Note: the PDK is modified. The flow below ran on ASAP7 with modified .lib files, in which the cells' delays, pin capacitances and power were randomly rescaled. The results are therefore not those of the original ASAP7. The other PDK files (.lef, .gds, wire RC) are unchanged.

`src/rtl/latch_strobe_tx.sv`:
```
// Drive side of a transparent-latch capture interface: presents a word on lat_d and
// generates the setup / enable / hold window. Optional readback check: LATCH_STROBE_READBACK_EN.
module latch_strobe_tx #(
    parameter int DATA_W    = 8,
    parameter int SETUP_CYC = 2,
    parameter int PULSE_CYC = 3,
    parameter int HOLD_CYC  = 2
) (
    input  logic              clk,
    input  logic              rst_n,
    input  logic              in_valid,
    output logic              in_ready,
    input  logic [DATA_W-1:0] in_data,
    output logic [DATA_W-1:0] lat_d,
    output logic              lat_en,
    output logic              busy,
`ifdef LATCH_STROBE_READBACK_EN
    input  logic [DATA_W-1:0] lat_q,
    output logic              err,
`endif
    output logic              done
);

    if (SETUP_CYC < 1 || PULSE_CYC < 1 || HOLD_CYC < 1) begin : g_bad_param
        $error("latch_strobe_tx: SETUP_CYC, PULSE_CYC and HOLD_CYC must all be >= 1");
    end

    localparam int MAX_CYC = (SETUP_CYC > PULSE_CYC)
                           ? ((SETUP_CYC > HOLD_CYC) ? SETUP_CYC : HOLD_CYC)
                           : ((PULSE_CYC > HOLD_CYC) ? PULSE_CYC : HOLD_CYC);
    localparam int CNT_W   = (MAX_CYC > 1) ? $clog2(MAX_CYC) : 1;

    typedef enum logic [1:0] {IDLE, SETUP, PULSE, HOLD} state_e;

    state_e             state_q, state_d;
    logic [CNT_W-1:0]   cnt_q, cnt_d;
    logic [DATA_W-1:0]  lat_d_q, lat_d_d;
    logic               lat_en_q, lat_en_d;
    logic               done_q, done_d;
    logic               last_cyc;

    assign last_cyc = (cnt_q == '0);

    always_ff @(posedge clk or negedge rst_n) begin
        if (!rst_n) begin
            state_q  <= IDLE;
            cnt_q    <= '0;
            lat_d_q  <= '0;
            lat_en_q <= 1'b0;
            done_q   <= 1'b0;
        end else begin
            state_q  <= state_d;
            cnt_q    <= cnt_d;
            lat_d_q  <= lat_d_d;
            lat_en_q <= lat_en_d;
            done_q   <= done_d;
        end
    end

    // Counter is loaded with (length-1) on entry, so each state lasts exactly its length.
    always_comb begin
        state_d = state_q;
        cnt_d   = cnt_q;
        lat_d_d = lat_d_q;
        done_d  = 1'b0;
        unique case (state_q)
            IDLE: begin
                if (in_valid) begin
                    state_d = SETUP;
                    cnt_d   = CNT_W'(SETUP_CYC - 1);
                    lat_d_d = in_data;
                end
            end
            SETUP: begin
                if (last_cyc) begin
                    state_d = PULSE;
                    cnt_d   = CNT_W'(PULSE_CYC - 1);
                end else begin
                    cnt_d = cnt_q - 1'b1;
                end
            end
            PULSE: begin
                if (last_cyc) begin
                    state_d = HOLD;
                    cnt_d   = CNT_W'(HOLD_CYC - 1);
                end else begin
                    cnt_d = cnt_q - 1'b1;
                end
            end
            HOLD: begin
                if (last_cyc) begin
                    state_d = IDLE;
                    done_d  = 1'b1;
                end else begin
                    cnt_d = cnt_q - 1'b1;
                end
            end
            default: state_d = IDLE;
        endcase
        lat_en_d = (state_d == PULSE);
    end

`ifdef LATCH_STROBE_READBACK_EN
    logic err_q, err_d;

    // Latch is closed and settled by the final HOLD cycle; sample it on the edge leaving HOLD.
    always_comb begin
        err_d = err_q;
        if (state_q == HOLD && last_cyc && lat_q != lat_d_q) err_d = 1'b1;
    end

    always_ff @(posedge clk or negedge rst_n) begin
        if (!rst_n) err_q <= 1'b0;
        else        err_q <= err_d;
    end

    assign err = err_q;
`endif

    assign in_ready = (state_q == IDLE);
    assign busy     = !in_ready;
    assign lat_d    = lat_d_q;
    assign lat_en   = lat_en_q;
    assign done     = done_q;

endmodule

```
`config.mk`:
```
export PLATFORM = asap7
export DESIGN_NAME = latch_strobe_tx
export DESIGN_NICKNAME = d
export VERILOG_FILES = /design/src/rtl/latch_strobe_tx.sv
export SDC_FILE = /design/constraint.sdc
export NUM_CORES = 1
export LEC_CHECK = 0
export BUFFER_PORTS_ARGS = -buffer_cell BUFx2_ASAP7_75t_R
export CAP_MARGIN = 15
export CORE_AREA = 1 1 5.9 6.1
export CORNER = TC
export DETAILED_ROUTE_END_ITERATION = 10
export DIE_AREA = 0 0 6.9 7.1
export PLACE_DENSITY = 0.67
export SLEW_MARGIN = 20
export SYNTH_ARGS = -nofsm -noshare
export SYNTH_HDL_FRONTEND = slang
export SYNTH_SLANG_ARGS = --single-unit
export TC_NLDM_LIB_FILES = /design/modified/asap7sc7p5t_AO_RVT_TT_nldm_211120.lib /design/modified/asap7sc7p5t_INVBUF_RVT_TT_nldm_220122.lib /design/modified/asap7sc7p5t_OA_RVT_TT_nldm_211120.lib /design/modified/asap7sc7p5t_SIMPLE_RVT_TT_nldm_211120.lib /design/modified/asap7sc7p5t_SEQ_RVT_TT_nldm_220123.lib
```
`constraint.sdc`:
```
# times in ps, capacitances in fF
create_clock -name clk -period 340 [get_ports clk]
set_input_delay 68 -clock clk [delete_from_list [all_inputs] [get_ports clk]]
set_output_delay 68 -clock clk [all_outputs]
set_load 2 [all_outputs]
```
`asap7_excerpts/config.mk`:
```
# From asap7/config.mk (excerpt)
# A value set with ?= is a default, which the design's own settings replace.
export DONT_USE_CELLS          = *x1p*_ASAP7* *xp*_ASAP7*
export DONT_USE_CELLS          += SDF* ICG*
export IO_PLACER_H             ?= M4
export IO_PLACER_V             ?= M5
export MIN_ROUTING_LAYER       ?= M2
export MIN_CLK_ROUTING_LAYER   ?= M4
export MAX_ROUTING_LAYER       ?= M7
```
`asap7_excerpts/tech.lef`:
```
# From asap7/lef/asap7_tech_1x_201209.lef (excerpt)
LAYER M2
  TYPE ROUTING ;
  DIRECTION HORIZONTAL ;
  WIDTH 0.018 ;
  PITCH 0.045 0.036 ;
END M2
LAYER M3
  TYPE ROUTING ;
  DIRECTION VERTICAL ;
  PITCH 0.036 ;
  WIDTH 0.018 ;
END M3
LAYER M4
  TYPE ROUTING ;
  DIRECTION HORIZONTAL ;
  PITCH 0.048 ;
  WIDTH 0.024 ;
END M4
LAYER M5
  TYPE ROUTING ;
  DIRECTION VERTICAL ;
  PITCH 0.048 ;
  WIDTH 0.024 ;
END M5
LAYER M6
  TYPE ROUTING ;
  DIRECTION HORIZONTAL ;
  PITCH 0.064 ;
  WIDTH 0.032 ;
END M6
LAYER M7
  TYPE ROUTING ;
  DIRECTION VERTICAL ;
  PITCH 0.064 ;
  WIDTH 0.032 ;
  TYPE ROUTING ;
  DIRECTION VERTICAL ;
END M7
# From asap7/lef/asap7sc7p5t_28_R_1x_220121a.lef (excerpt)
SITE asap7sc7p5t
  CLASS CORE ;
  SIZE 0.054 BY 0.270 ;
END asap7sc7p5t
```
`asap7_excerpts/setRC.tcl`:
```
# From asap7/setRC.tcl (excerpt)
# Resistance in kohm and capacitance in fF, per um of wire. Final timing uses extracted values instead.
set_layer_rc -layer M2 -resistance 4.62311E-02 -capacitance 1.84542E-01
set_layer_rc -layer M3 -resistance 3.63251E-02 -capacitance 1.53955E-01
set_layer_rc -layer M4 -resistance 2.03083E-02 -capacitance 1.89434E-01
set_layer_rc -layer M5 -resistance 1.93005E-02 -capacitance 1.71593E-01
set_layer_rc -layer M6 -resistance 1.18619E-02 -capacitance 1.76146E-01
set_layer_rc -layer M7 -resistance 1.25311E-02 -capacitance 1.47030E-01
set_wire_rc -signal -resistance 3.23151E-02 -capacitance 1.73323E-01
set_wire_rc -clock -resistance 5.13971E-02 -capacitance 1.44549E-01
```
`asap7_excerpts/modified/cells.lib`:
```
/* modified .lib (not the original values) */
/* Excerpt of the modified library that the flow read. Cells: for some kinds of gate, the type with
   the most total area after synthesis of run 1. Some cells of the worst setup path after layout of
   run 1 are included. Delay tables are given for some arcs of that path, cut to the rows and
   columns near its slews and loads. The other tables are samples, cut to their first index points.
   Units and nominal conditions, the same in each file, are given once. Other cells, attributes and
   tables are omitted. */
/* /design/modified/asap7sc7p5t_AO_RVT_TT_nldm_211120.lib (modified) */
library (asap7sc7p5t_AO_RVT_TT_nldm_211120) {
  delay_model : table_lookup;
  capacitive_load_unit (1,ff);
  leakage_power_unit : "1pW";
  time_unit : "1ps";
  voltage_unit : "1V";
  nom_voltage : 0.7;
  lu_table_template (delay_template_7x7_x1) {
    variable_1 : input_net_transition;
    variable_2 : total_output_net_capacitance;
  }
  power_lut_template (power_template_7x7_x1) {
    variable_1 : input_transition_time;
    variable_2 : total_output_net_capacitance;
  }
  cell (AO21x1_ASAP7_75t_R) {
    area : 0.08748;
    leakage_power () {
      value : 84.9331;
    }
    pin (Y) {
      direction : output;
      function : "(A1 * A2) + (B)";
      max_capacitance : 46.08;
      timing () {
        related_pin : "A1";
        timing_sense : positive_unate;
        timing_type : combinational;
        cell_rise (delay_template_7x7_x1) {
          index_1 ("5, 10, 20");
          index_2 ("0.72, 1.44");
          values ( \
            "12.4531, 14.8973", \
            "13.2806, 15.7236", \
            "14.8005, 17.2461" \
          );
        }
      }
      internal_power () {
        related_pin : "B";
        when : "(!A1 * !A2)";
        rise_power (power_template_7x7_x1) {
          index_1 ("5, 10, 20");
          index_2 ("0.72, 1.44");
          values ( \
            "0.0606432, 0.0630756", \
            "0.0581472, 0.0604422", \
            "0.0557016, 0.0576358" \
          );
        }
      }
    }
    pin (A1) {
      direction : input;
      capacitance : 0.522663;
    }
    pin (A2) {
      direction : input;
      capacitance : 0.535819;
    }
    pin (B) {
      direction : input;
      capacitance : 0.536493;
    }
  }
}
/* /design/modified/asap7sc7p5t_INVBUF_RVT_TT_nldm_220122.lib (modified) */
library (asap7sc7p5t_INVBUF_RVT_TT_nldm_211120) {
  lu_table_template (delay_template_7x7_x1) {
    variable_1 : input_net_transition;
    variable_2 : total_output_net_capacitance;
  }
  power_lut_template (power_template_7x7_x1) {
    variable_1 : input_transition_time;
    variable_2 : total_output_net_capacitance;
  }
  cell (BUFx2_ASAP7_75t_R) {
    area : 0.0729;
    pin (Y) {
      direction : output;
      function : "A";
      max_capacitance : 92.16;
      timing () {
        related_pin : "A";
        timing_sense : positive_unate;
        timing_type : combinational;
        cell_rise (delay_template_7x7_x1) {
          index_1 ("5, 10");
          index_2 ("1.44, 2.88");
          values ( \
            "9.76929, 11.682", \
            "10.7948, 12.6673" \
          );
        }
      }
    }
    pin (A) {
      direction : input;
      capacitance : 0.614421;
    }
  }
  cell (BUFx6f_ASAP7_75t_R) {
    area : 0.1458;
    leakage_power () {
      value : 511.59;
    }
    pin (Y) {
      direction : output;
      function : "A";
      max_capacitance : 184.32;
    }
    pin (A) {
      direction : input;
      capacitance : 1.3833;
    }
  }
  cell (INVx1_ASAP7_75t_R) {
    area : 0.04374;
    leakage_power () {
      value : 63.9485;
    }
    pin (Y) {
      direction : output;
      function : "!A";
      max_capacitance : 46.08;
      internal_power () {
        related_pin : "A";
        rise_power (power_template_7x7_x1) {
          index_1 ("5, 10, 20");
          index_2 ("0.72, 1.44, 2.88");
          values ( \
            "0.106987, 0.109786, 0.111677", \
            "0.102289, 0.104929, 0.105738", \
            "0.100641, 0.102311, 0.105629" \
          );
        }
      }
    }
    pin (A) {
      direction : input;
      capacitance : 0.750113;
    }
  }
  cell (INVx4_ASAP7_75t_R) {
    area : 0.08748;
    pin (Y) {
      direction : output;
      function : "!A";
      max_capacitance : 184.32;
      timing () {
        related_pin : "A";
        timing_sense : negative_unate;
        timing_type : combinational;
        cell_rise (delay_template_7x7_x1) {
          index_1 ("5, 10, 20, 40");
          index_2 ("2.88, 5.76");
          values ( \
            "5.43984, 7.87849", \
            "6.94833, 9.38116", \
            "9.24753, 12.4082", \
            "12.4202, 16.7714" \
          );
        }
      }
    }
    pin (A) {
      direction : input;
      capacitance : 2.8271;
    }
  }
}
/* /design/modified/asap7sc7p5t_OA_RVT_TT_nldm_211120.lib (modified) */
library (asap7sc7p5t_OA_RVT_TT_nldm_211120) {
  lu_table_template (delay_template_7x7_x1) {
    variable_1 : input_net_transition;
    variable_2 : total_output_net_capacitance;
  }
  cell (OA211x2_ASAP7_75t_R) {
    area : 0.11664;
    leakage_power () {
      value : 182.213;
    }
    pin (Y) {
      direction : output;
      function : "(A1 * B * C) + (A2 * B * C)";
      max_capacitance : 92.16;
      timing () {
        related_pin : "A1";
        timing_sense : positive_unate;
        timing_type : combinational;
        cell_rise (delay_template_7x7_x1) {
          index_1 ("5, 10");
          index_2 ("1.44, 2.88, 5.76");
          values ( \
            "20.0579, 23.25, 28.5796", \
            "21.1322, 24.3283, 29.6515" \
          );
        }
      }
    }
    pin (A1) {
      direction : input;
      capacitance : 0.556425;
    }
    pin (A2) {
      direction : input;
      capacitance : 0.589275;
    }
    pin (B) {
      direction : input;
      capacitance : 0.448946;
    }
    pin (C) {
      direction : input;
      capacitance : 0.461078;
    }
  }
}
/* /design/modified/asap7sc7p5t_SIMPLE_RVT_TT_nldm_211120.lib (modified) */
library (asap7sc7p5t_SIMPLE_RVT_TT_nldm_211120) {
  lu_table_template (delay_template_7x7_x1) {
    variable_1 : input_net_transition;
    variable_2 : total_output_net_capacitance;
  }
  cell (AND2x2_ASAP7_75t_R) {
    area : 0.08748;
    leakage_power () {
      value : 130.314;
    }
    pin (Y) {
      direction : output;
      function : "(A * B)";
      max_capacitance : 92.16;
    }
    pin (A) {
      direction : input;
      capacitance : 0.623491;
    }
    pin (B) {
      direction : input;
      capacitance : 0.678955;
    }
  }
  cell (AND2x4_ASAP7_75t_R) {
    area : 0.1458;
    pin (Y) {
      direction : output;
      function : "(A * B)";
      max_capacitance : 184.32;
      timing () {
        related_pin : "A";
        timing_sense : positive_unate;
        timing_type : combinational;
        cell_fall (delay_template_7x7_x1) {
          index_1 ("40, 80");
          index_2 ("2.88, 5.76");
          values ( \
            "24.2131, 26.6026", \
            "31.5399, 34.1839" \
          );
        }
      }
    }
    pin (A) {
      direction : input;
      capacitance : 1.31944;
    }
    pin (B) {
      direction : input;
      capacitance : 1.27248;
    }
  }
  cell (NAND2x1_ASAP7_75t_R) {
    area : 0.08748;
    leakage_power () {
      value : 72.9884;
    }
    pin (Y) {
      direction : output;
      function : "(!A) + (!B)";
      max_capacitance : 46.08;
      timing () {
        related_pin : "A";
        timing_sense : negative_unate;
        timing_type : combinational;
        cell_rise (delay_template_7x7_x1) {
          index_1 ("5, 10");
          index_2 ("0.72, 1.44, 2.88");
          values ( \
            "7.78283, 10.006, 14.3421", \
            "9.06937, 11.3655, 15.6871" \
          );
        }
      }
    }
    pin (A) {
      direction : input;
      capacitance : 1.30704;
    }
    pin (B) {
      direction : input;
      capacitance : 1.30724;
    }
  }
  cell (NOR2x1_ASAP7_75t_R) {
    area : 0.08748;
    leakage_power () {
      value : 59.9058;
    }
    pin (Y) {
      direction : output;
      function : "(!A * !B)";
      max_capacitance : 46.08;
      timing () {
        related_pin : "A";
        timing_sense : negative_unate;
        timing_type : combinational;
        cell_rise (delay_template_7x7_x1) {
          index_1 ("5, 10, 20");
          index_2 ("0.72, 1.44, 2.88");
          values ( \
            "7.97669, 10.388, 15.1384", \
            "9.26898, 11.6994, 16.4744", \
            "11.3208, 14.0251, 18.8258" \
          );
        }
      }
    }
    pin (A) {
      direction : input;
      capacitance : 1.17159;
    }
    pin (B) {
      direction : input;
      capacitance : 1.1901;
    }
  }
  cell (OR2x2_ASAP7_75t_R) {
    area : 0.08748;
    leakage_power () {
      value : 111.138;
    }
    pin (Y) {
      direction : output;
      function : "(A) + (B)";
      max_capacitance : 92.16;
      timing () {
        related_pin : "A";
        timing_sense : positive_unate;
        timing_type : combinational;
        cell_rise (delay_template_7x7_x1) {
          index_1 ("5, 10, 20");
          index_2 ("1.44, 2.88");
          values ( \
            "15.6997, 18.5624", \
            "17.1966, 20.0729", \
            "20.054, 22.8931" \
          );
        }
      }
    }
    pin (A) {
      direction : input;
      capacitance : 0.486448;
    }
    pin (B) {
      direction : input;
      capacitance : 0.499933;
    }
  }
  cell (TIEHIx1_ASAP7_75t_R) {
    area : 0.04374;
    leakage_power () {
      value : 0.63132;
    }
    pin (H) {
      direction : output;
      function : "1";
    }
  }
  cell (XNOR2x2_ASAP7_75t_R) {
    area : 0.16038;
    leakage_power () {
      value : 326.421;
    }
    pin (Y) {
      direction : output;
      function : "(A * B) + (!A * !B)";
      max_capacitance : 92.16;
      timing () {
        related_pin : "A";
        timing_sense : positive_unate;
        timing_type : combinational;
        when : "B";
        cell_rise (delay_template_7x7_x1) {
          index_1 ("5, 10, 20");
          index_2 ("1.44, 2.88, 5.76");
          values ( \
            "11.8424, 13.8409, 17.2731", \
            "12.4668, 14.4651, 17.8979", \
            "13.6825, 15.6742, 19.0943" \
          );
        }
      }
    }
    pin (A) {
      direction : input;
      capacitance : 1.21582;
    }
    pin (B) {
      direction : input;
      capacitance : 1.17544;
    }
  }
}
/* /design/modified/asap7sc7p5t_SEQ_RVT_TT_nldm_220123.lib (modified) */
library (asap7sc7p5t_SEQ_RVT_TT_nldm_220123) {
  lu_table_template (delay_template_7x7) {
    variable_1 : input_net_transition;
    variable_2 : total_output_net_capacitance;
  }
  power_lut_template (passive_power_template_7x1) {
    variable_1 : input_transition_time;
  }
  cell (DFFASRHQNx1_ASAP7_75t_R) {
    area : 0.37908;
    leakage_power () {
      value : 337.609;
    }
    pin (QN) {
      direction : output;
      function : "IQN";
      max_capacitance : 46.08;
      timing () {
        related_pin : "CLK";
        timing_sense : non_unate;
        timing_type : rising_edge;
        cell_fall (delay_template_7x7) {
          index_1 ("5, 10, 20");
          index_2 ("5.76, 11.52");
          values ( \
            "57.2582, 72.6046", \
            "58.4859, 73.8357", \
            "60.8738, 76.2249" \
          );
        }
      }
    }
    pin (CLK) {
      direction : input;
      capacitance : 0.41198;
      internal_power () {
        when : "(!D * !RESETN * !SETN * !QN)";
        rise_power (passive_power_template_7x1) {
          index_1 ("5, 10");
          values ( \
            "0.264344, 0.261467" \
          );
        }
      }
    }
    pin (D) {
      direction : input;
      capacitance : 0.499894;
    }
    pin (RESETN) {
      direction : input;
      capacitance : 0.658413;
    }
    pin (SETN) {
      direction : input;
      capacitance : 0.960711;
    }
    ff (IQN,IQNN) {
      clear : "!SETN";
      clocked_on : "CLK";
      next_state : "!D";
      preset : "!RESETN";
    }
  }
}
```
Results with the modified .lib:
After elaboration in Yosys (flattened, before gate mapping)
Cells that the tools add are included.
{"block": "word_totals", "out_inout_bits": 12, "wordCells": 29, "regBits": 14, "inputBits": 11}
{"block": "classes", "reduce_logical": 5, "muxes": 12, "addsub": 1, "n_eq_ne": 6}
{"operator": "2-bit two-way mux", "count": 8}
{"operator": "2-bit case mux with 4 select lines", "count": 2}
{"operator": "2-bit == test, second input constant", "count": 3}
{"operator": "2-bit logical NOT", "count": 2}
{"operator": "2-bit inequality test, second input constant", "count": 2}
{"operator": "2-bit AND reduction", "count": 2}
{"operator": "2-bit by 1-bit == test with 1-bit output, second input constant", "count": 1}
{"operator": "1-bit two-way mux", "count": 2}
{"operator": "2-bit by 1-bit subtractor with 2-bit output, second input constant", "count": 1}
{"operator": "1-bit logical NOT", "count": 1}

Depth between registers and ports, before layout
Gate-level depths: netlist of run 1.
{"block": "depth", "depth_word": 4, "ltp_mapped": 5, "mapped_depth_nobuf": 4}

Worst setup path after synthesis of run 1
Ideal clock, no wire load.
{"block": "synth_timing", "kind": "reg2out", "startpoint": "register state_q[0]", "endpoint": "output port busy", "arrival_ps": 77.4, "required_time_ps": 272.0, "path_buffers": 1, "stages_incl_launch_ff": 4, "setup_slack_ps": 194.6, "path_cell_list": "DFFASRHQNx1 -> BUFx6f -> AND2x4 -> INVx4"}
{"block": "synth_via", "elab_chain_len": 2}
{"item": "from (decl)", "line": "35", "rtl": "state_e state_q, state_d;"}
{"item": "from (signal assigned)", "line": "52", "rtl": "state_q <= state_d;"}
{"item": "2-bit logical NOT", "line": "120", "rtl": "assign in_ready = (state_q == IDLE);"}
{"item": "via in_ready", "line": "12", "rtl": "output logic in_ready,"}
{"item": "1-bit logical NOT", "line": "121", "rtl": "assign busy = !in_ready;"}
{"item": "to (decl)", "line": "16", "rtl": "output logic busy,"}
The timed path passes the listed nets, and every way through them passes these cells.

Final worst setup path of run 1
{"block": "layout_timing", "startpoint": "register state_q[1]", "endpoint": "output port busy"}
{"block": "layout_via", "elab_chain_len": 2}
{"item": "2-bit logical NOT", "line": "120"}
{"item": "1-bit logical NOT", "line": "121"}
Every way passes these cells.

The excerpt's cells in the synthesized netlist of run 1
{"lib_cell": "DFFASRHQNx1", "count": 14, "area_um2": 5.307}
{"lib_cell": "AO21x1", "count": 8, "area_um2": 0.700}
{"lib_cell": "INVx1", "count": 14, "area_um2": 0.612}
{"lib_cell": "AND2x2", "count": 6, "area_um2": 0.525}
{"lib_cell": "NOR2x1", "count": 3, "area_um2": 0.262}
{"lib_cell": "OA211x2", "count": 2, "area_um2": 0.233}
{"lib_cell": "NAND2x1", "count": 2, "area_um2": 0.175}
{"lib_cell": "OR2x2", "count": 2, "area_um2": 0.175}
{"lib_cell": "XNOR2x2", "count": 1, "area_um2": 0.160}
{"lib_cell": "AND2x4", "count": 1, "area_um2": 0.146}
{"lib_cell": "BUFx6f", "count": 1, "area_um2": 0.146}
{"lib_cell": "INVx4", "count": 1, "area_um2": 0.087}
{"lib_cell": "TIEHIx1", "count": 1, "area_um2": 0.044}
{"lib_cell": "other types (6)", "count": 10, "area_um2": 1.050}
{"lib_cell": "all cells", "count": 66, "area_um2": 9.623}

Slew, load and delay along the final worst setup path of run 1
With extracted wires. A load is pins plus wire; the timer also models wire resistance, so a delay can differ from the table's value at that load.
{"block": "layout_path_start", "kind": "reg2out", "launch_clock_arrival_ps": 22.6}
{"lib_cell": "DFFASRHQNx1", "pins": "CLK to QN", "edges": "rise to fall", "wire_delay_in_ps": 0.0, "input_transition_ps": 12.3, "output_load_fF": 10.75, "cell_delay_ps": 71.5}
{"lib_cell": "AND2x4", "pins": "A to Y", "edges": "fall to fall", "wire_delay_in_ps": 1.5, "input_transition_ps": 66.7, "output_load_fF": 4.23, "cell_delay_ps": 30.2}
{"lib_cell": "INVx4", "pins": "A to Y", "edges": "fall to rise", "wire_delay_in_ps": 0.4, "input_transition_ps": 11.0, "output_load_fF": 2.19, "cell_delay_ps": 6.5}
{"lib_cell": "BUFx2", "pins": "A to Y", "edges": "rise to rise", "wire_delay_in_ps": 0.2, "input_transition_ps": 6.7, "output_load_fF": 2.16, "cell_delay_ps": 11.0}
{"block": "layout_capture", "arrival_ps": 144.0, "required_time_ps": 272.0, "setup_slack_ps": 128.0}

Results with the modified .lib:
==> metrics.md, run 1 <==
| Metric | Value |
|---|---|
| Outcome | `complete, no violations` |
| Total CTS buffers | `3` |
| Least-Margin Pin Slew | `about 80 ps` |
| Setup TNS | `0 ps` |
| Syn_area_per_cell | `about 0.15 sq um` |
| Vias in the first global route | `between 700 and 800` |
| Total of max-cap violations | `0` |
| Setup CP Type | `reg2out` |
| Synth warnings | `1` |
| M2 WL | `approximately 62 um` |
| Fraction of layout cells with a size suffix above 1 | `40.20%` |
| Clock root cell | `BUFx2` |
| Die W | `~6.9 um` |
| Async SR Flop Fraction | `between 90% and 100%` |
| Number of I/O pins | `23` |
| Antenna Nets Post-Route | `0` |
| Fillers | `between 100 and 150` |
| Power density over the cells | `around 18,000 nW/um^2` |
| Required @ worst endpoint | `approximately 270 ps` |
| Leak | `roughly 8.5 nW` |
| Synth Flop Type | `DFFASRHQNx1` |
| Initial core utilization | `40.74%` |
| Post-DP HPWL | `~140 um` |
| First-pass GRT wire length | `approximately 300 um` |
| Worst setup SP type | `register` |
| Total net switching power | `between 0.00009 and 0.0001 W` |
| Area contributors post-synth | `DFFASRHQNx1 55%, AO21x1 7.3%, INVx1 6.4%, AND2x2 5.5%, AND3x1 2.7%` |
| Mapped Cells | `66` |
| Flop pwr share | `45.1%` |
| Worst-Skew Late Latency | `~23 ps` |
| Initial DRC Count | `10` |
| DR vias | `slightly below 700` |
| Core ar. | `23.62 sq um` |
| Hold WS | `around 43 ps` |
| Detailed Route WL | `about 180 um` |
| Worst setup margin | `about 130 ps` |
| Comb pwr share | `about 45%` |
| Reg clk slew, reported paths | `around 12 ps` |
| Post-layout nets | `115` |
| Sequential cell area | `about 5.3 sq um` |
| Skew final | `approximately 1.3 ps` |
| Pre-CTS WS | `between 150 and 200 ps` |
| # hold bufs at CTS | `0` |
| CP endpoint kind | `output pin` |
| H-tree levels | `1` |
| Max transition margin | `~75%` |
| Row count | `18` |
| PortBufs | `22` |
| Pin count of the biggest net entering global routing | `15` |
| Post-layout min period | `~210 ps` |
| Drt first pass iters | `2` |
| Syn Std Cell Area | `between 9 and 10 sq um` |
| Most frequent cells in the layout | `25 x BUFx2, 14 x INVx1, 14 x DFFASRHQNx1, 14 x TIEHIx1, 8 x AO21x1` |
| Share of the synthesized area in the top cell type | `roughly 55%` |
| Wire length per cell | `between 1 and 1.5 um` |
| DRC errors left | `0` |
| Die area | `roughly 49 sq um` |
| Die Span Y | `about 7 um` |
| Internal | `0.0001361 W` |
| Ant. Diodes | `0` |
| Worst EP arrival | `144 ps` |
| Clock Power Share | `approximately a tenth` |
| Register area share after synthesis | `roughly 55%` |
| GR Overflow Total | `0` |
| Final worst-path cycle share | `approximately 62%` |
| Total track usage | `under 10%` |
| Final hold viol count | `0` |
| Final Wtd Congestion | `0.4771` |
| # Post-CTS Setup Buffers | `0` |
| Final Total Pwr | `around 0.00023 W` |
| Crit Path Max Fanout | `11` |
| Worst vdd ir | `slightly above 5 mV` |
| M3 wire length | `94 um` |
| M4 WL | `9 um` |
| Max-slew violations | `0` |
| Switching part of the total power | `40.85%` |
| Post-synth cell types | `19` |
| Final Setup Violations | `0` |
| Multi-input combinational cell area | `approximately 3.3 sq um` |
| RSZ-0062 raised after global routing | `no` |
| Synthesized flop and latch total | `14` |
| CTS tree | `built` |
| Most common cell after layout, fill and taps aside | `BUFx2` |
| Clock sink count | `14` |
| Via density | `slightly below 5` |
| Maximum clock path buffer count | `2` |
| Resize count post-CTS | `0` |
| Worst hold path type | `in2async` |
| Synth-to-layout area growth | `33.33%` |
| FMAX | `between 4000 and 5000 MHz` |
| Cell taking the most area after synthesis | `DFFASRHQNx1` |
-- registers in the layout, summed over array words and instances (netlist names) --
name / flops
lat_d: 8
cnt_q: 2
done: 1
lat_en: 1
state_q: 2
-- power groups by stage --
stage	logic (W)	clock network, W	registers [W]
6_report	0.000104	0.0000222	0.000104
2_1_floorplan	0.0000904	0	0.0000924
4_1_cts	0.000105	0.0000224	0.000104
3_3_place_gp	0.000103	0	0.000104
5_1_grt	0.000110	0.0000241	0.000105
3_5_place_dp	0.000104	0	0.000105
-- cell families (layout without fill, tap and decap cells) --
logic type | Yosys count | after routing | synth area share [%]
AO/OA/AOI/OAI | 13 | 13 | 13.48
XOR/XNOR | 1 | 1 | 1.667
buffers and inverters | 17 | 40 | 9.697
flip-flops | 14 | 14 | 55.15
other | 1 | 14 | 0.4545
AND/OR/NAND/NOR | 20 | 20 | 19.55
-- stage by stage --
stage / std cells / instance area (sq um) / util, %
floorplan: 79 / 10.19 / -
global placement: 135 / 12.61 / 53.40
detailed placement: 135 / 12.61 / 53.40
CTS: 138 / 12.83 / 54.32
global route: 138 / 12.83 / 54.32
finish: 138 / 12.83 / 54.32
-- synthesized netlist by cell type, types with 2 or more instances --
cell         number
AND3x1            3
OR2x2             2
NAND2x1           2
AND2x2            6
DFFASRHQNx1      14
OR3x1             2
OA21x2            2
OA211x2           2
AO21x1            8
INVx1            14
NOR2x1            3
-- worst paths after layout --
kind | start | end | slack, ps | cells after the start
min reg2reg | lat_d[5]$_DFFE_PN0P_ | lat_d[5]$_DFFE_PN0P_ | 50 | 2
min in group clk | lat_d[5]$_DFFE_PN0P_ | lat_d[5]$_DFFE_PN0P_ | 50 | 2
max in group asynchronous | rst_n | lat_d[1]$_DFFE_PN0P_ | 286 | 1
min | rst_n | cnt_q[1]$_DFFE_PN0P_ | 43 | 1
max reg2reg | state_q[1]$_DFF_PN0_ | lat_d[1]$_DFFE_PN0P_ | 170 | 3
max | state_q[1]$_DFF_PN0_ | busy | 128 | 3
-- area by class of cell --
| type | instances | area share [%] |
|---|---|---|
| Tap cell | 36 | 8.182 |
| Clock buffer | 3 | 1.705 |
| Multi-Input combinational cell | 34 | 26.02 |
| Inverter | 15 | 5.455 |
| Sequential cell | 14 | 41.36 |
| Timing Repair Buffer | 22 | 12.50 |
| Tie cell | 14 | 4.773 |
-- critical path, cell delays in order, from the launching register on --
cell and delay, ps:
DFFASRHQNx1 72, AND2x4 30, INVx4 7, BUFx2 11
-- layer usage --
metal / global-route usage [%] / part of all wire, % / vias up
M1: - / - / 261
M2: 9.112 / 35 / 357
M3: 10.42 / 53 / 40
M4: 0.9182 / 5.0 / 17
M5: 3.512 / 6.7 / 0
M6: 0 / 0 / 0
M7: 0 / 0 / -
No activity file was read; power rests on OpenSTA's default activity.
==> inputs of run 2 (changes only) <==
- PLACE_DENSITY: 0.67 -> 0.69
- clock period: 340 -> 195 ps (I/O delays scaled with it)
Results with the modified .lib:
==> run 2 against run 1 <==
Cell count grew 0.72%. Global-route usage shrank 0.44 points. Core utilization grew 0.37 points. Largest cell class unchanged. Largest power group is now combinational cells. Highest routed layer unchanged.
==> metrics.md, run 2 (synthesis results as in run 1) <==
| Metric | Value |
|---|---|
| Outcome | `complete, no violations` |
| Pin count of the biggest net entering global routing | `15` |
| Worst setup SP type | `register` |
| Clock sink count | `14` |
| Maximum clock path buffer count | `2` |
| Final worst-path cycle share | `roughly nine tenths` |
| Final Wtd Congestion | `~0.49` |
| Sequential cell area | `between 5 and 6 sq um` |
| Die Span Y | `just over 7 um` |
| Ant. Diodes | `0` |
| Die W | `between 6 and 7 um` |
| Fraction of layout cells with a size suffix above 1 | `40.78%` |
| Row count | `18` |
| Worst reg2reg path depth | `5` |
| First-pass GRT wire length | `about 270 um` |
| Post-DP HPWL | `about 130 um` |
| Max-slew violations | `0` |
| Worst setup margin | `approximately 18 ps` |
| Crit path from | `state_q[1]$_DFF_PN0_` |
| Total CTS buffers | `3` |
| Least-Margin Pin Slew | `between 50 and 60 ps` |
| Skew final | `0.9005 ps` |
| Detailed Route WL | `164 um` |
| Setup TNS | `0 ps` |
| PortBufs | `22` |
| H-tree levels | `1` |
| Worst EP arrival | `138 ps` |
| Resize count post-CTS | `0` |
| Initial DRC Count | `3` |
| Leak | `approximately 8.7 nW` |
| FMAX | `about 5700 MHz` |
| Wire length per cell | `roughly 1.2 um` |
| Fillers | `around 140` |
| Drt first pass iters | `2` |
| Post-layout min period | `roughly 180 ps` |
| # hold bufs at CTS | `0` |
| Worst-Skew Late Latency | `between 20 and 25 ps` |
| Power density over the cells | `around 31,000 nW/um^2` |
| Worst hold path type | `in2async` |
| FF-to-FF End | `cnt_q[0]$_DFFE_PN0P_` |
| Vias in the first global route | `about 660` |
| Worst vdd ir | `just over 10 mV` |
| Pre-CTS WS | `~40 ps` |
| Fin util | `54.69%` |
| Antenna Nets Post-Route | `0` |
| Reg-to-reg startpoint | `state_q[1]$_DFF_PN0_` |
| Number of I/O pins | `23` |
| GR Overflow Total | `0` |
| Hold WS | `~14 ps` |
| DRC errors left | `0` |
| Total track usage | `under 10%` |
| Initial core utilization | `40.74%` |
| Total of max-cap violations | `0` |
| RSZ-0062 raised after global routing | `no` |
| Core ar. | `23.62 sq um` |
| Reg clk slew, reported paths | `around 13 ps` |
| Max transition margin | `approximately four fifths` |
| Multi-input combinational cell area | `roughly 3.3 sq um` |
| R2R Setup Slk | `a little under 40 ps` |
| Die area | `48.99 sq um` |
| Final Setup Violations | `0` |
| Required @ worst endpoint | `approximately 160 ps` |
| CP endpoint kind | `output pin` |
| DR vias | `between 600 and 700` |
| Most frequent cells in the layout | `25 x BUFx2, 14 x INVx1, 14 x DFFASRHQNx1, 14 x TIEHIx1, 8 x AO21x1` |
| Largest register FFs | `8` |
| # Post-CTS Setup Buffers | `0` |
| Crit Path Max Fanout | `7` |
| Final hold viol count | `0` |
| Clock root cell | `BUFx2` |
| Most common cell after layout, fill and taps aside | `BUFx2` |
| Post-layout nets | `about 120` |
| Via density | `roughly 4.8` |
| CTS tree | `built` |
| Synth-to-layout area growth | `34.24%` |
| Setup CP Type | `reg2out` |
## run 2: cell types whose count changed in the layout (fill, tap and decap cells not counted), sizes merged
cell	change
BUF	+1
## run 2: layout make-up
class | count | share of cell area [%]
repair buffers | 23 | 13.09
multi-input cells | 34 | 25.85
tie cells | 14 | 4.740
flip-flops and latches | 14 | 41.08
well taps | 36 | 8.126
clock buffers | 3 | 1.693
inverters | 15 | 5.418
## run 2: routing by layer
| metal | share of wire (%) | global-route usage [%] | routed length [um] | up-vias |
|---|---|---|---|---|
| M1 | - | - | - | 263 |
| M2 | 35 | 8.199 | 58 | 351 |
| M3 | 47 | 8.339 | 77 | 37 |
| M4 | 6.1 | 1.920 | 10 | 21 |
| M5 | 10 | 3.687 | 17 | 0 |
| M6 | 0 | 0 | 0 | 0 |
| M7 | 0 | 0 | 0 | - |
## run 2: worst max path at each step
| stage | cells after the start | slack (ps) | end |
|---|---|---|---|
| after floorplan | 4 | 57 | lat_d[1]$_DFFE_PN0P_ |
| after global placement | 5 | 42 | cnt_q[0]$_DFFE_PN0P_ |
| after detailed placement | 5 | 40 | cnt_q[0]$_DFFE_PN0P_ |
| after CTS | 4 | 18 | busy |
| after global routing | 4 | 14 | busy |
| final | 4 | 18 | busy |
## run 2: per-stage QoR
step | instances | cell area, sq um | power, W
after floorplan | 79 | 10.19 | 0.0003187
after global placement | 136 | 12.70 | 0.0003638
after detailed placement | 136 | 12.70 | 0.0003662
after CTS | 139 | 12.92 | 0.0004064
after global routing | 139 | 12.92 | 0.0004203
final | 139 | 12.92 | 0.0004023
## run 2: report_power, final
group          leakage, nW  switching, W  internal [W]  total (W)
Combinational         5.60      0.000104     0.0000855   0.000189
Sequential            2.80     0.0000338      0.000140   0.000174
Clock                0.256     0.0000238     0.0000150  0.0000388
## run 2: critical path, stage by stage, from the launching register on
cell         delay, ps
DFFASRHQNx1         60
BUFx3               19
AND2x4              17
INVx4                6
BUFx2               11
==> inputs of run 3 (changes only) <==
- CORE_AREA: 1 1 5.9 6.1 -> 1 1 5.5 5.7
- DIE_AREA: 0 0 6.9 7.1 -> 0 0 6.5 6.7
- PLACE_DENSITY: 0.69 -> 0.77
- clock period: 195 -> 210 ps (I/O delays scaled with it)
Results with the modified .lib:
==> run 3 against run 2 <==
Flip-flop and latch count unchanged. Worst hold slack better by 3.7 ps. Register-to-register slack better by 18 ps. Core utilization up 8.6 points. Cell count down 1.4%. Wire length down 1.8%. Largest cell class unchanged.
==> metrics.md, run 3 (synthesis results as in run 1) <==
| Metric | Value |
|---|---|
| Die W | `6.500 um` |
| Clock sink count | `14` |
| Max-slew violations | `0` |
| Fillers | `about 110` |
| Worst vdd ir | `about 7.5 mV` |
| Detailed Route WL | `about 160 um` |
| Max transition margin | `between 80 and 90%` |
| Final Wtd Congestion | `0.4700` |
| Initial DRC Count | `19` |
| Clock root cell | `BUFx2` |
| Post-layout min period | `between 150 and 200 ps` |
| Skew final | `between 1 and 1.5 ps` |
| Row count | `17` |
| Maximum clock path buffer count | `2` |
| First-pass GRT wire length | `271 um` |
| Final hold viol count | `0` |
| Antenna Nets Post-Route | `0` |
| FMAX | `about 5800 MHz` |
| H-tree levels | `1` |
| Resize count post-CTS | `0` |
| Worst setup SP type | `register` |
| Worst EP arrival | `around 130 ps` |
| Power density over the cells | `between 20,000 and 30,000 nW/um^2` |
| Die area | `43.55 sq um` |
| Worst hold path type | `in2async` |
| Post-DP HPWL | `131.9 um` |
| Multi-input combinational cell area | `3.339 sq um` |
| Pin count of the biggest net entering global routing | `15` |
| Least-Margin Pin Slew | `a little under 60 ps` |
| Pre-CTS WS | `just under 60 ps` |
| Number of I/O pins | `23` |
| M2 WL | `between 50 and 60 um` |
| Post-layout nets | `approximately 120` |
| M4 WL | `between 10 and 15 um` |
| PortBufs | `22` |
| Reg clk slew, reported paths | `13 ps` |
| Final Total Pwr | `0.0003739 W` |
| Hold WS | `between 15 and 20 ps` |
| Via density | `4.912` |
| Setup TNS | `0 ps` |
| M3 wire length | `71 um` |
| CTS tree | `built` |
| # hold bufs at CTS | `0` |
| GR Overflow Total | `0` |
| Outcome | `complete, no violations` |
| Most frequent cells in the layout | `25 x BUFx2, 14 x INVx1, 14 x DFFASRHQNx1, 14 x TIEHIx1, 8 x AO21x1` |
| CP endpoint kind | `output pin` |
| Leak | `8.658 nW` |
| DRC errors left | `0` |
| Total CTS buffers | `3` |
| DR vias | `just under 700` |
| Drt first pass iters | `2` |
| Synth-to-layout area growth | `33.63%` |
| Wire length per cell | `1.175 um` |
| Core ar. | `roughly 20 sq um` |
| # Post-CTS Setup Buffers | `0` |
| Final Setup Violations | `0` |
| RSZ-0062 raised after global routing | `no` |
| Required @ worst endpoint | `approximately 170 ps` |
| Largest register FFs | `8` |
| Ant. Diodes | `0` |
| Setup CP Type | `reg2out` |
| Initial core utilization | `47.35%` |
| Fraction of layout cells with a size suffix above 1 | `roughly two fifths` |
| Total track usage | `under 10%` |
| Sequential cell area | `roughly 5.3 sq um` |
| Total of max-cap violations | `0` |
| Crit Path Max Fanout | `8` |
| Die Span Y | `6.700 um` |
| Final worst-path cycle share | `82.29%` |
| Vias in the first global route | `650` |
| Most common cell after layout, fill and taps aside | `BUFx2` |
| Worst setup margin | `between 30 and 40 ps` |
| Worst-Skew Late Latency | `22 ps` |
==> run 3: through the flow <==
| step | utilization, % | instances | instance area [sq um] |
|---|---|---|---|
| after floorplan | - | 79 | 10.19 |
| after global placement | 62.20 | 134 | 12.64 |
| after detailed placement | 62.20 | 134 | 12.64 |
| after CTS | 63.27 | 137 | 12.86 |
| after global routing | 63.27 | 137 | 12.86 |
| final | 63.27 | 137 | 12.86 |
==> run 3: per-layer routing <==
layer | vias to the layer above | share of wire [%] | track usage [%]
M7 | - | 0 | 0
M6 | 0 | 0 | 0
M5 | 0 | 11 | 4.410
M4 | 17 | 8.1 | 1.944
M3 | 38 | 44 | 9.278
M2 | 355 | 35 | 9.902
M1 | 263 | - | -
==> run 3: worst paths after layout <==
kind                                            from                   end  slack [ps]  cells past startpoint
worst max-delay path            state_q[0]$_DFF_PN0_                  busy          37                      3
worst min register to register  lat_d[2]$_DFFE_PN0P_  lat_d[2]$_DFFE_PN0P_          50                      2
max in group asynchronous                      rst_n  lat_d[7]$_DFFE_PN0P_         182                      1
worst max register to register  state_q[0]$_DFF_PN0_  lat_d[7]$_DFFE_PN0P_          57                      3
min in group clk                          in_data[5]  lat_d[5]$_DFFE_PN0P_          44                      3
worst min-delay path                           rst_n      lat_en$_DFF_PN0_          18                      1
==> run 3: final cells by class <==
type | count | share of cell area, %
Tap cell | 34 | 7.710
Inverter | 15 | 5.442
Clock buffer | 3 | 1.701
Multi-Input combinational cell | 34 | 25.96
Sequential cell | 14 | 41.27
Tie cell | 14 | 4.762
Timing Repair Buffer | 23 | 13.15
==> run 3: report_power, final <==
part           switching (W)  internal, W  total [W]
Clock              0.0000218    0.0000139  0.0000357
Sequential         0.0000252     0.000130   0.000156
Combinational       0.000103    0.0000795   0.000183
Total               0.000150     0.000224   0.000374
==> run 3: worst max-delay path: stages (launching register included) <==
cell and delay, ps:
DFFASRHQNx1 64, AND2x4 26, INVx4 6, BUFx2 11
